## config.mk

```make
export PLATFORM = ihp-sg13g2
export DESIGN_NAME = inst_fetch
export DESIGN_NICKNAME = d
export VERILOG_FILES = /design/src/rtl/inst_fetch.sv
export SDC_FILE = /design/constraint.sdc
export NUM_CORES = 1
export LEC_CHECK = 0
export ABC_AREA = 1
export BUFFER_PORTS_ARGS = -buffer_cell sg13g2_buf_2
export CAP_MARGIN = 15
export CORE_UTILIZATION = 55
export CTS_CLUSTER_SIZE = 6
export DETAILED_ROUTE_END_ITERATION = 16
export HOLD_SLACK_MARGIN = 0.06
export PLACE_DENSITY = 0.84
export REMOVE_ABC_BUFFERS = 1
export SETUP_SLACK_MARGIN = 0.15
export SLEW_MARGIN = 20
export SYNTH_ARGS = -nofsm -noshare
export SYNTH_HDL_FRONTEND = slang
export SYNTH_SLANG_ARGS = --single-unit
```

## constraint.sdc

```tcl
create_clock -name clk -period 3.3 [get_ports clk]
set_input_delay 0.33 -clock clk [delete_from_list [all_inputs] [get_ports clk]]
set_output_delay 0.33 -clock clk [all_outputs]
set_load 0.1 [all_outputs]
```

## src/rtl/inst_fetch.sv

```systemverilog
// -----------------------------------------------------------------------------
// inst_fetch
//   Instruction fetch/issue unit feeding the control-unit decoder. It holds the
//   fetch PC, issues one outstanding read at a time to program memory (which
//   may answer after any number of cycles) and presents each returned word as
//   opcode + operand under a valid/ready handshake. It also supports PC
//   redirects and stops on HLT (opcode 6'b111111).
//
//   Optional build macro: FETCH_NOP_SKIP_EN
//     When defined, a response whose opcode is NOP (6'b000000) is never
//     presented. The unit advances fetch_pc and refetches directly.
//
// Ports
//   clk, rst          : clock (rising edge) and asynchronous active-high reset
//   run               : level input; starts fetching from IDLE
//   imem_addr/req     : read address and one-cycle request pulse
//   imem_rdata/rvalid : read response data and strobe
//   opcode/operand/pc : presented instruction fields and their address
//   inst_valid/ready  : decoder handshake
//   redirect/_pc      : one-cycle PC redirect request and its target
//   halted            : high while in HALT
// -----------------------------------------------------------------------------
module inst_fetch #(
    parameter int PC_W   = 8,
    parameter int INST_W = 16
) (
    input  logic              clk,
    input  logic              rst,
    input  logic              run,
    output logic [PC_W-1:0]   imem_addr,
    output logic              imem_req,
    input  logic [INST_W-1:0] imem_rdata,
    input  logic              imem_rvalid,
    output logic [5:0]        opcode,
    output logic [INST_W-7:0] operand,
    output logic [PC_W-1:0]   pc,
    output logic              inst_valid,
    input  logic              inst_ready,
    input  logic              redirect,
    input  logic [PC_W-1:0]   redirect_pc,
    output logic              halted
);

    localparam logic [5:0] OP_HLT = 6'b111111;
    localparam logic [5:0] OP_NOP = 6'b000000;

`ifdef FETCH_NOP_SKIP_EN
    localparam bit NOP_SKIP = 1'b1;
`else
    localparam bit NOP_SKIP = 1'b0;
`endif

    typedef enum logic [2:0] {IDLE, FETCH, WAIT, HOLD, DRAIN, HALT} state_t;

    state_t            state_q, state_d;
    logic [PC_W-1:0]   fetch_pc_q, fetch_pc_d;
    logic [PC_W-1:0]   imem_addr_q, imem_addr_d;
    logic              imem_req_q, imem_req_d;
    logic [5:0]        opcode_q, opcode_d;
    logic [INST_W-7:0] operand_q, operand_d;
    logic [PC_W-1:0]   pc_q, pc_d;
    logic              inst_valid_q, inst_valid_d;
    logic              halted_q, halted_d;

    logic [5:0] rdata_op;
    logic       transfer;

    assign rdata_op = imem_rdata[INST_W-1 -: 6];
    // inst_valid_q is only ever set in HOLD, so this is a HOLD-state transfer.
    assign transfer = inst_valid_q & inst_ready;

    always_comb begin
        state_d      = state_q;
        fetch_pc_d   = fetch_pc_q;
        imem_addr_d  = imem_addr_q;
        opcode_d     = opcode_q;
        operand_d    = operand_q;
        pc_d         = pc_q;
        inst_valid_d = inst_valid_q;
        halted_d     = halted_q;

        case (state_q)
            IDLE:  if (run) state_d = FETCH;
            FETCH: state_d = WAIT;
            WAIT: begin
                if (imem_rvalid) begin
                    if (NOP_SKIP && rdata_op == OP_NOP) begin
                        fetch_pc_d = fetch_pc_q + 1'b1;
                        state_d    = FETCH;
                    end else begin
                        opcode_d     = rdata_op;
                        operand_d    = imem_rdata[INST_W-7:0];
                        pc_d         = fetch_pc_q;
                        inst_valid_d = 1'b1;
                        state_d      = HOLD;
                    end
                end
            end
            HOLD: begin
                if (transfer) begin
                    inst_valid_d = 1'b0;
                    if (opcode_q == OP_HLT) begin
                        halted_d = 1'b1;
                        state_d  = HALT;
                    end else begin
                        fetch_pc_d = fetch_pc_q + 1'b1;
                        state_d    = FETCH;
                    end
                end
            end
            DRAIN: if (imem_rvalid) state_d = FETCH;
            HALT:  state_d = HALT;
            default: state_d = IDLE;
        endcase

        // Redirect overrides everything decided above. A request that is
        // already in flight must have its response swallowed in DRAIN.
        if (redirect && state_q != IDLE) begin
            fetch_pc_d   = redirect_pc;
            inst_valid_d = 1'b0;
            halted_d     = 1'b0;
            opcode_d     = opcode_q;
            operand_d    = operand_q;
            pc_d         = pc_q;
            case (state_q)
                FETCH:        state_d = DRAIN;
                WAIT, DRAIN:  state_d = imem_rvalid ? FETCH : DRAIN;
                default:      state_d = FETCH;
            endcase
        end

        // Request is registered so it is high exactly during the FETCH cycle.
        imem_req_d = (state_d == FETCH);
        if (imem_req_d) imem_addr_d = fetch_pc_d;
    end

    always_ff @(posedge clk or posedge rst) begin
        if (rst) begin
            state_q      <= IDLE;
            fetch_pc_q   <= '0;
            imem_addr_q  <= '0;
            imem_req_q   <= 1'b0;
            opcode_q     <= '0;
            operand_q    <= '0;
            pc_q         <= '0;
            inst_valid_q <= 1'b0;
            halted_q     <= 1'b0;
        end else begin
            state_q      <= state_d;
            fetch_pc_q   <= fetch_pc_d;
            imem_addr_q  <= imem_addr_d;
            imem_req_q   <= imem_req_d;
            opcode_q     <= opcode_d;
            operand_q    <= operand_d;
            pc_q         <= pc_d;
            inst_valid_q <= inst_valid_d;
            halted_q     <= halted_d;
        end
    end

    assign imem_addr  = imem_addr_q;
    assign imem_req   = imem_req_q;
    assign opcode     = opcode_q;
    assign operand    = operand_q;
    assign pc         = pc_q;
    assign inst_valid = inst_valid_q;
    assign halted     = halted_q;

endmodule

```

# After elaboration in Yosys (flattened, before gate mapping)
# Index checks and enable logic that the tools add are counted.
[op_classes]
add_sub_neg = 1
mul = 0
div_mod_pow = 0
order_cmp = 0
eq_ne = 9
n_shift = 0
mux = 21
n_bitwise = 2
reduce_logical = 11
[ops]
columns = ["operator", "count"]
rows = [
  ["$mux 8", 4],
  ["$mux 3", 7],
  ["$pmux 3 s6", 1],
  ["$reduce_and 3->1", 3],
  ["$add 8x1->8 const B", 1],
  ["$mux 1", 7],
  ["$eq 3x1->1 const B", 2],
  ["$eq 3x2->1 const B", 2],
  ["$eq 3x3->1 const B", 2],
  ["$eq 6x6->1 const B", 1],
  ["$ne 3x3->1 const B", 2],
  ["$pmux 3 s2", 1],
  ["$reduce_bool 2->1", 3],
  ["$reduce_bool 3->1", 2],
  ["$logic_not 3->1", 1],
  ["$pmux 1 s2", 1],
  ["$reduce_or 2->1", 1],
  ["$and 1x1->1", 1],
  ["$logic_and 1x1->1", 1],
  ["$not 1->1", 1],
]
[word_totals]
register_bits = 46
latch_bits = 0
ram_bits = 0
rom_bits = 0
input_bits = 30
out_inout_bits = 35
word_cells = 53
memories = 0

# Depth between registers and ports, before layout
# Gate-level depths: netlist (run 1).
[logic_depth]
depth_word = 6
depth_mapped = 11
ltp_nobuf = 11

# Worst setup path after synthesis (run 1)
# Ideal clock, no wire load.
[synth_timing]
kind = "register to register"
start = "register inst_valid_q (netlist: inst_valid)"
end = "register imem_addr_q[5] (netlist: imem_addr[5])"
setup_time_ns = 0.119
arrival_time_ns = 1.349
required_ns = 3.181
path_slack_ns = 1.832
stages_incl_launch_ff = 11
n_path_buf = 0
synth_period_minus_slack_ns = 1.468
cell_sequence = "dfrbpq_1 > nand3_1 > nor2_2 > nand3_1 > nor2_2 > nand3_1 > nand2_1 > nand2_2 > nand2_2 > nand2_2 > nand2_2"
[synth_via]
word_cells_on_any_way = 8
classes_between = "eq/ne: 1; mux: 6; bitwise: 1"
[synth_rtl]
columns = ["element", "line", "text"]
rows = [
  ["start: declaration", "62", "logic inst_valid_q, inst_valid_d;"],
  ["start signal: assignment", "156", "inst_valid_q <= inst_valid_d;"],
  ["$and 1x1->1", "70", "assign transfer = inst_valid_q & inst_ready;"],
  ["$mux 8", "100", "if (transfer) begin"],
  ["$mux 8", "82", "case (state_q)"],
  ["$mux 8", "118", "if (redirect && state_q != IDLE) begin"],
  ["net fetch_pc_d[5]", "56", "logic [PC_W-1:0] fetch_pc_q, fetch_pc_d;"],
  ["end signal: assignment", "151", "imem_addr_q <= imem_addr_d;"],
  ["end: declaration", "57", "logic [PC_W-1:0] imem_addr_q, imem_addr_d;"],
]
# The timed path passes the listed nets, and every way through them passes these cells.
# A chain may end at the register's enable or synchronous reset.

# Final worst setup path (run 1)
[layout_timing]
start = "register state_q[1]"
end = "register imem_addr_q[6] (netlist: imem_addr[6])"
[layout_via]
elab_chain_cells = 5
word_cells_on_any_way = 19
classes_between = "eq/ne: 6; mux: 9; reduce/logical: 4"
[layout_rtl]
columns = ["element", "line", "text"]
rows = [
  ["start: declaration", "55", "state_t state_q, state_d;"],
  ["start signal: assignment", "149", "state_q <= state_d;"],
  ["$eq 3x2->1 / $eq 3x3->1 (equally long branches)", "82, 125", ""],
  ["$reduce_or 2->1", "125", "case (state_q)"],
  ["$pmux 3 s2", "125", ""],
  ["$mux 3 *", "118", ""],
  ["net state_d[1]", "55", ""],
  ["$eq 3x1->1 *", "133", "imem_req_d = (state_d == FETCH);"],
]
# The timed path passes the listed nets; every way through them passes the cells marked *.

==> flow_metrics.py, run 1 <==
metrics = {
    "status": {
        "status": "finished, final reports clean",
    },
    "grt": {
        "antenna_found_initial": 0,
        "grt_pass1_wl_mm": 10.4,
        "overflow": 0,
        "grt_max_degree": 9,
        "grt_use_total_pct": 6.94,
        "grt_pass1_vias": 1660,
    },
    "synthesis": {
        "ys_warn_count": 1,
        "synth.avg_cell_area_sq_um": 18.5,
        "syn_area_sq_um": 3700,
        "synth-seq-cells": 46,
        "yosysUniqueCellTypes": 22,
        "ys_seq_area_share_pct": 60.9,
        "postSynthCellCount": 200,
    },
    "setup_path": {
        "timing.rr.start": "state_q[1]",
        "worstSetupEndpointType": "flop",
        "regToRegSetupSlack_ns": 1.83,
        "crit_end": "imem_addr[6]",
        "critPathArrivalTime_ns": 1.59,
        "max_stage_delay_ns": 0.22,
        "slowest_stage": "dfrbpq_1",
        "startpoint": "state_q[1]",
        "path_depth": 12,
        "crit_fanout": 8,
        "critical_path_class": "reg2reg",
        "reg2reg_to": "imem_addr[6]",
        "crit_family": "buffers and inverters",
        "cp-start-kind": "flop",
        "crit_path_cell_trace": "inv_1 > nand3b_1 > nand2_2 > inv_2 > a21oi_1 > nand2b_1 > nor2_2 > buf_1 > buf_1 > inv_1 > nand2_1 > nand2_1",
        "worst_ep_required_time_ns": 3.42,
        "cp_num_buf_inv": 5,
        "r2r_cells": 12,
    },
    "cts": {
        "cts_setup_buffers": 0,
        "cts-resized-gates": 0,
        "root_buffer": "buf_4",
        "cts.clk_slew.worst_paths_ns": 0.05,
        "htreeDepth": 3,
        "cts_buffers": 9,
        "cts_sinks": 46,
        "cts_tree": "built",
        "cts_buffer_depth": 2,
        "ctsHoldBuffers": 0,
        "clk_latency_ns": 0.23,
    },
    "min_path": {
        "hp-class": "reg2reg",
        "min_from": "pc[4]",
    },
    "sta": {
        "final-setup-viol-count": 0,
        "worst_pin_slew_ns": 0.259,
        "setup_tns_ns": 0,
        "setup_ws_ns": 1.83,
        "rsz0062_at_grt": "false",
        "slew_headroom_pct": 89.7,
        "drv_slew": 0,
        "hold_viol": 0,
        "drv_fanout": 0,
        "max_freq_ghz": 0.680,
        "min_period_ns": 1.47,
        "finalCritPeriodShare_pct": 44.5,
        "skew_ns": 0.00440,
    },
    "final_layout": {
        "drive_gt1_share_pct": 29.8,
        "syn2layout_area_growth_pct": 20.7,
        "antenna_cells": 0,
        "post-route-util_pct": 68.9,
        "final_cell_mix": "64 x buf_2, 46 x dfrbpq_1, 43 x nand2_1",
        "fillCellCount": 294,
        "finalNetCount": 312,
        "layout_commonest_cell": "buf_2",
    },
    "power": {
        "power.share.switching_pct": 42.2,
        "sequentialPowerShare_pct": 47.3,
        "p_leak_nw": 156,
        "ir_drop_mv": 4.88,
        "p_sw_mw": 1.06,
        "finalPower_mw": 2.52,
        "p_per_area_nw_per_um2": 564,
        "power_frac_clock_pct": 8.6,
        "p_int_mw": 1.46,
        "p_comb_share_pct": 44.1,
    },
    "job": {
        "cap_viol_max_count": 0,
    },
    "floorplanning": {
        "core_sq_um": 6480,
        "fp.dieArea_sq_um": 13700,
        "die_x_um": 117,
        "start_util_pct": 57.1,
        "taps": 0,
        "row_count": 21,
        "die_h_um": 117,
        "ios": 65,
    },
    "routing": {
        "num_vias": 1554,
        "antenna_left": 0,
        "drt-total-wl_mm": 6.49,
        "first_iter_violations": 62,
        "dr.pass1.iters": 4,
        "wl_metal2_mm": 3.50,
        "routed-wl-metal3_mm": 2.80,
        "viasPerCell": 5.51,
        "top_layer": "Metal4",
        "drc_errors": 0,
        "route.metal4.wl_um": 185,
        "avgRoutedWirePerCell_um": 23.0,
    },
    "placement": {
        "dp_hpwl_mm": 5.17,
        "pre_cts_ws_ns": 1.78,
        "place_congestion": 0.486,
        "port_buffers": 64,
    },
}
## worst min-delay path: stages (launching register included)
cell	delay (ns)
dfrbpq_1	0.18
nand2_1	0.04
o21ai_1	0.04
## state kept, by name, indices dropped and copies added, names as in the netlist
signal and count:
imem_addr 8, pc 8, imem_req 1, state_q 3, opcode 6, halted 1, operand 10, fetch_pc_q 8
inst_valid 1
## worst min-delay path by stage
| stage | end | slack (ns) | cells past startpoint |
|---|---|---|---|
| 6_report | pc[4] | 0.29 | 2 |
| 4_1_cts | operand[2] | 0.28 | 2 |
| 3_5_place_dp | pc[4] | 0.28 | 2 |
| 2_1_floorplan | pc[6] | 0.30 | 2 |
| 5_1_grt | opcode[3] | 0.26 | 2 |
| 3_3_place_gp | pc[1] | 0.28 | 2 |
## cells by family (layout without fill, tap and decap cells)
kind of cell           after synthesis  in the layout  synth area share [%]
AO/OA/AOI/OAI                       24             24                  5.89
flip-flops                          46             46                  60.9
multiplexers                        19             19                  9.32
buffers and inverters               27            109                  4.66
XOR/XNOR                             2              2                 0.785
AND/OR/NAND/NOR                     82             82                  18.4
## layout make-up
type | count | area, sq um | share of cell area [%]
Clock buffer | 9 | 131 | 2.93
Clock inverter | 2 | 10.9 | 0.244
Inverter | 21 | 122 | 2.72
Multi-Input combinational cell | 127 | 1270 | 28.5
Sequential cell | 46 | 2250 | 50.5
Timing Repair Buffer | 77 | 675 | 15.1
## power groups by stage
stage          logic (mW)  clock network (mW)  registers, mW
3_3_place_gp         1.10                   0           1.20
3_5_place_dp         1.11                   0           1.20
5_1_grt              1.18               0.244           1.21
2_1_floorplan       0.273                   0           1.80
4_1_cts              1.12               0.224           1.19
6_report             1.11               0.216           1.19
## synthesized netlist by cell type
master / n / share of area [%]
nor2_1: 5 / 0.98
a21oi_1: 10 / 2.5
dfrbpq_1: 46 / 61
and2_1: 1 / 0.25
inv_1: 19 / 2.8
nand3_1: 8 / 2.0
inv_4: 1 / 0.29
mux2_1: 19 / 9.3
nand4_1: 2 / 0.59
nor2b_1: 7 / 1.7
xor2_1: 1 / 0.39
inv_2: 1 / 0.20
nor2_2: 3 / 0.88
nand2_1: 43 / 8.4
nand3b_1: 1 / 0.34
nand2b_1: 3 / 0.74
o21ai_1: 14 / 3.4
xnor2_1: 1 / 0.39
buf_1: 5 / 0.98
nor3_1: 3 / 0.74
nand2_2: 6 / 1.8
buf_4: 1 / 0.39
## routing by layer
layer | vias up | track usage, %
Metal5 | - | 0
Metal4 | 0 | 0
Metal3 | 45 | 10.8
Metal2 | 664 | 17.9
Metal1 | 845 | -
## through the flow
stage,cells,hold slack [ns],cell area [sq um]
final,282,0.290,4460
after global routing,282,0.264,4460
after CTS,282,0.283,4460
after detailed placement,271,0.283,4320
after global placement,271,0.278,4320
after floorplan,194,0.303,3650
Power figures use the tool's default switching activity.
==> inputs of run 2 (changes only) <==
- CORE_UTILIZATION: 55 -> 52
- PLACE_DENSITY: 0.84 -> 0.79
- clock period: 3.3 -> 1.55 ns (I/O delays scaled with it)
==> flow_metrics.py, run 2 (synthesis results as in run 1) <==
metrics = {
    "routing": {
        "dr.pass1.iters": 4,
        "drc_errors": 0,
        "avgRoutedWirePerCell_um": 22.6,
        "viasPerCell": 5.39,
        "drt-total-wl_mm": 6.45,
        "antenna_left": 0,
        "first_iter_violations": 66,
        "num_vias": 1535,
    },
    "job": {
        "cap_viol_max_count": 0,
    },
    "min_path": {
        "worstHoldPathCells": 2,
        "hp-class": "in2reg",
    },
    "power": {
        "finalPower_mw": 5.37,
        "ir_drop_mv": 9.69,
        "p_per_area_nw_per_um2": 1190,
        "p_leak_nw": 162,
    },
    "placement": {
        "port_buffers": 64,
        "dp_cells": 272,
        "place_area_sq_um": 4340,
        "dp_hpwl_mm": 5.20,
        "place_congestion": 0.485,
    },
    "cts": {
        "cts_tree": "built",
        "cts_buffers": 9,
        "htreeDepth": 3,
        "root_buffer": "buf_4",
        "ctsHoldBuffers": 0,
        "cts.clk_slew.worst_paths_ns": 0.05,
        "clk_latency_ns": 0.23,
        "cts_sinks": 46,
        "cts_buffer_depth": 2,
    },
    "final_layout": {
        "drive_gt1_share_pct": 31.6,
        "largest_reg_flops": 10,
        "antenna_cells": 0,
        "post-route-util_pct": 67.4,
        "final_cell_mix": "69 x buf_2, 45 x dfrbpq_1, 43 x nand2_1",
        "final_area_sq_um": 4500,
        "finalNetCount": 315,
        "stdcell_count": 285,
        "syn2layout_area_growth_pct": 21.6,
        "layout_commonest_cell": "buf_2",
    },
    "sta": {
        "skew_ns": 0.00317,
        "drv_slew": 0,
        "hold_viol": 0,
        "setup_tns_ns": 0,
        "slew_headroom_pct": 86.2,
        "finalCritPeriodShare_pct": 80.8,
        "min_period_ns": 1.25,
        "final-setup-viol-count": 0,
        "worst_pin_slew_ns": 0.347,
        "max_freq_ghz": 0.799,
        "drv_fanout": 0,
        "rsz0062_at_grt": "false",
    },
    "grt": {
        "grt_pass1_vias": 1603,
        "antenna_found_initial": 0,
        "overflow": 0,
        "grt_max_degree": 9,
        "grt_use_total_pct": 6.48,
        "grt_pass1_wl_mm": 9.94,
    },
    "setup_path": {
        "r2r_cells": 10,
        "critPathArrivalTime_ns": 1.35,
        "cp-start-kind": "flop",
        "critical_path_class": "reg2reg",
        "crit_fanout": 8,
        "worst_ep_required_time_ns": 1.65,
        "worstSetupEndpointType": "flop",
    },
    "floorplanning": {
        "fp.dieArea_sq_um": 14200,
        "core_sq_um": 6670,
        "ios": 65,
        "start_util_pct": 55.5,
        "row_count": 21,
        "die_x_um": 119,
        "die_h_um": 119,
        "taps": 0,
    },
    "status": {
        "status": "finished, final reports clean",
    },
}
## run 2: worst max-delay path: stages (launching register included)
cell and delay [ns]:
dfrbpq_1 0.21, inv_1 0.07, nand3b_1 0.12, nor2b_1 0.08, o21ai_1 0.08, nand2b_1 0.07, nand2b_1 0.08, nor2_2 0.15
buf_2 0.15, nand2_1 0.06, o21ai_1 0.04
## run 2: worst paths after layout
check	start	to	slack, ns
worst max-delay path	state_q[1]	imem_addr[1]	0.30
worst max register to register	state_q[1]	imem_addr[1]	0.30
min in group asynchronous	rst	operand[9]	0.25
max in group asynchronous	rst	imem_addr[7]	0.90
worst min register to register	pc[5]	pc[5]	0.29
worst min-delay path	imem_rdata[10]	opcode[0]	0.11
## run 2: timing repair
action / 4_1_cts / 5_1_grt
resized for setup: 0 / 1
setup buffers: 0 / 2
endpoints found under the setup margin: 0 / 6
## run 2: report_power, final
part           total, mW  internal, mW  switching [mW]
sequential          2.54          2.34           0.195
clock              0.470         0.217           0.252
combinational       2.36         0.545            1.81
## run 2: layout make-up
class | count | area [sq um]
fill | 329 | 2170
sequential | 46 | 2260
multi-input combinational | 127 | 1270
timing repair buffer | 80 | 706
clock inverter | 2 | 10.9
clock buffer | 9 | 131
inverter | 21 | 122
## run 2: metrics by stage
| step | worst slack [ns] | hold slack, ns |
|---|---|---|
| after floorplan | 0.0200 | 0.271 |
| after global placement | 0.281 | 0.277 |
| after detailed placement | 0.244 | 0.280 |
| after CTS | 0.224 | 0.108 |
| after global routing | 0.161 | 0.0839 |
| final | 0.298 | 0.115 |
## run 2: routing by layer
layer   vias to the layer above  global-route usage, %  wire length (um)
Metal5                        -                      0                 0
Metal4                        0                      0                73
Metal3                       24                   11.4              3240
Metal2                      657                   14.9              3130
Metal1                      854                      -                 -
==> inputs of run 3 (changes only) <==
- clock period: 1.55 -> 1.2 ns (I/O delays scaled with it)
==> flow_metrics.py, run 3 (synthesis results as in run 1) <==
metrics = {
    "status": {
        "status": "finished, final reports clean",
    },
    "setup_path": {
        "crit_family": "simple AND/OR/NAND/NOR gates",
        "cp_num_buf_inv": 0,
        "worstSetupEndpointType": "flop",
        "critPathArrivalTime_ns": 1.27,
        "slowest_stage": "dfrbpq_2",
        "max_stage_delay_ns": 0.20,
        "worst_ep_required_time_ns": 1.30,
        "crit_path_cell_trace": "nand3_1 > nor2_2 > nand3_1 > nor2_2 > nand3_1 > nand2_1 > nand2_2 > nand2_2 > nand2_2 > nand2_2",
        "crit_path_frequent_cell": "nand2_2",
        "cp-start-kind": "flop",
        "crit_fanout": 4,
        "critical_path_class": "reg2reg",
    },
    "routing": {
        "routed-wl-metal3_mm": 3.25,
        "first_iter_violations": 97,
        "antenna_left": 0,
        "drc_errors": 0,
        "drt-total-wl_mm": 6.65,
        "avgRoutedWirePerCell_um": 21.8,
        "num_vias": 1631,
        "dr.pass1.iters": 4,
        "route.metal4.wl_um": 110,
        "viasPerCell": 5.35,
        "wl_metal2_mm": 3.30,
    },
    "power": {
        "ir_drop_mv": 32.6,
        "power_frac_clock_pct": 8.6,
        "p_leak_nw": 150,
        "p_comb_share_pct": 45.3,
        "power.share.switching_pct": 42.0,
        "p_per_area_nw_per_um2": 1490,
        "p_sw_mw": 2.98,
        "sequentialPowerShare_pct": 46.2,
        "p_int_mw": 4.11,
    },
    "floorplanning": {
        "core_sq_um": 6670,
        "ios": 65,
        "die_x_um": 119,
        "fp.dieArea_sq_um": 14200,
        "taps": 0,
        "die_h_um": 119,
        "start_util_pct": 55.5,
        "row_count": 21,
    },
    "sta": {
        "slew_headroom_pct": 91.1,
        "final-setup-viol-count": 0,
        "max_freq_ghz": 0.861,
        "rsz0062_at_grt": "true",
        "drv_fanout": 0,
        "hold_viol": 0,
        "finalCritPeriodShare_pct": 96.8,
        "min_period_ns": 1.16,
        "skew_ns": 0.00846,
        "setup_ws_ns": 0.0380,
        "setup_tns_ns": 0,
        "worst_pin_slew_ns": 0.223,
        "drv_slew": 0,
        "fin_hold_ws_ns": 0.0879,
    },
    "final_layout": {
        "antenna_cells": 0,
        "finalNetCount": 335,
        "largest_reg_flops": 10,
        "syn2layout_area_growth_pct": 29.0,
        "drive_gt1_share_pct": 37.4,
        "post-route-util_pct": 71.5,
        "stdcell_count": 305,
        "layout_commonest_cell": "buf_2",
        "final_cell_mix": "72 x buf_2, 43 x dfrbpq_1, 37 x nand2_1",
    },
    "cts": {
        "htreeDepth": 3,
        "cts_tree": "built",
        "ctsHoldBuffers": 0,
        "root_buffer": "buf_4",
        "clk_latency_ns": 0.22,
        "cts_buffer_depth": 2,
        "cts_buffers": 9,
        "cts_sinks": 46,
        "cts.clk_slew.worst_paths_ns": 0.05,
    },
    "placement": {
        "port_buffers": 64,
        "dp_hpwl_mm": 5.10,
        "pre_cts_ws_ns": -0.0285,
        "place_congestion": 0.478,
        "dp_cells": 280,
    },
    "grt": {
        "grtUsagemetal2_pct": 14.6,
        "busiest_layer": "Metal2",
        "grt_use_total_pct": 6.43,
        "grt_pass1_wl_mm": 10.2,
        "metal4_usage_pct": 0,
        "antenna_found_initial": 0,
        "grt.metal3_usage_pct": 11.4,
        "overflow": 0,
        "grt_pass1_vias": 1666,
        "grt_max_degree": 9,
    },
    "min_path": {
        "hp-class": "in2reg",
    },
    "job": {
        "cap_viol_max_count": 0,
    },
}
run 3: changes by cell type in the layout (fill, tap and decap cells not counted):
cell | before | now
buf_1 | 11 | 22
a21oi_1 | 10 | 4
a21oi_2 | 0 | 6
nand2_1 | 43 | 37
nand2_2 | 6 | 12
buf_4 | 9 | 13
buf_2 | 69 | 72
buf_8 | 0 | 2
dfrbpq_1 | 45 | 43
dfrbpq_2 | 1 | 3
nor2b_1 | 7 | 6
nor2b_2 | 0 | 1
run 3: layer usage:
layer   up-vias  share of wire [%]
Metal2      709                 50
Metal1      896                  -
Metal5        -                  0
Metal3       26                 49
Metal4        0                1.7
run 3: final timing paths:
path / startpoint / endpoint / slack (ns) / depth (start not counted)
max in group asynchronous: rst / imem_addr[3] / 0.65 / 4
min in group asynchronous: rst / operand[9] / 0.18 / 2
hold reg to reg: pc[4] / pc[4] / 0.29 / 2
setup / recovery: state_q[0] / imem_addr[5] / 0.04 / 10
hold / removal: redirect_pc[3] / fetch_pc_q[3] / 0.09 / 3
setup reg to reg: state_q[0] / imem_addr[5] / 0.04 / 10
run 3: final cells by class:
| type | count | area [sq um] |
|---|---|---|
| flip-flops and latches | 46 | 2260 |
| fillers | 309 | 1900 |
| multi-input cells | 127 | 1330 |
| repair buffers | 100 | 918 |
| clock buffers | 9 | 131 |
| inverters | 21 | 122 |
| clock inverters | 2 | 10.9 |
run 3: through the flow:
step / instance area [sq um] / power (mW)
floorplan: 3650 / 5.71
detailed placement: 4440 / 6.40
CTS: 4670 / 7.06
global placement: 4440 / 6.36
global route: 4770 / 7.39
finish: 4770 / 7.08
run 3: tightest hold or removal path, delay by kind of cell:
| family | cells | cell delay, ns |
|---|---|---|
| AND/OR/NAND/NOR | 1 | 0.03 |
| buffers and inverters | 1 | 0.06 |
| AO/OA/AOI/OAI | 1 | 0.06 |
run 3: repair_timing:
item,in CTS,in global routing
setup endpoints to repair,35,17
pin swaps,7,12
setup buffers,8,6
resized for setup,7,16
hold endpoints to repair,0,0
run 3: power groups by stage:
| stage | sequential, mW | clock (mW) | combinational [mW] |
|---|---|---|---|
| finish | 3.27 | 0.606 | 3.21 |
| global route | 3.33 | 0.683 | 3.38 |
| CTS | 3.27 | 0.621 | 3.16 |
| detailed placement | 3.29 | 0 | 3.11 |
| global placement | 3.29 | 0 | 3.08 |
| floorplan | 4.96 | 0 | 0.749 |
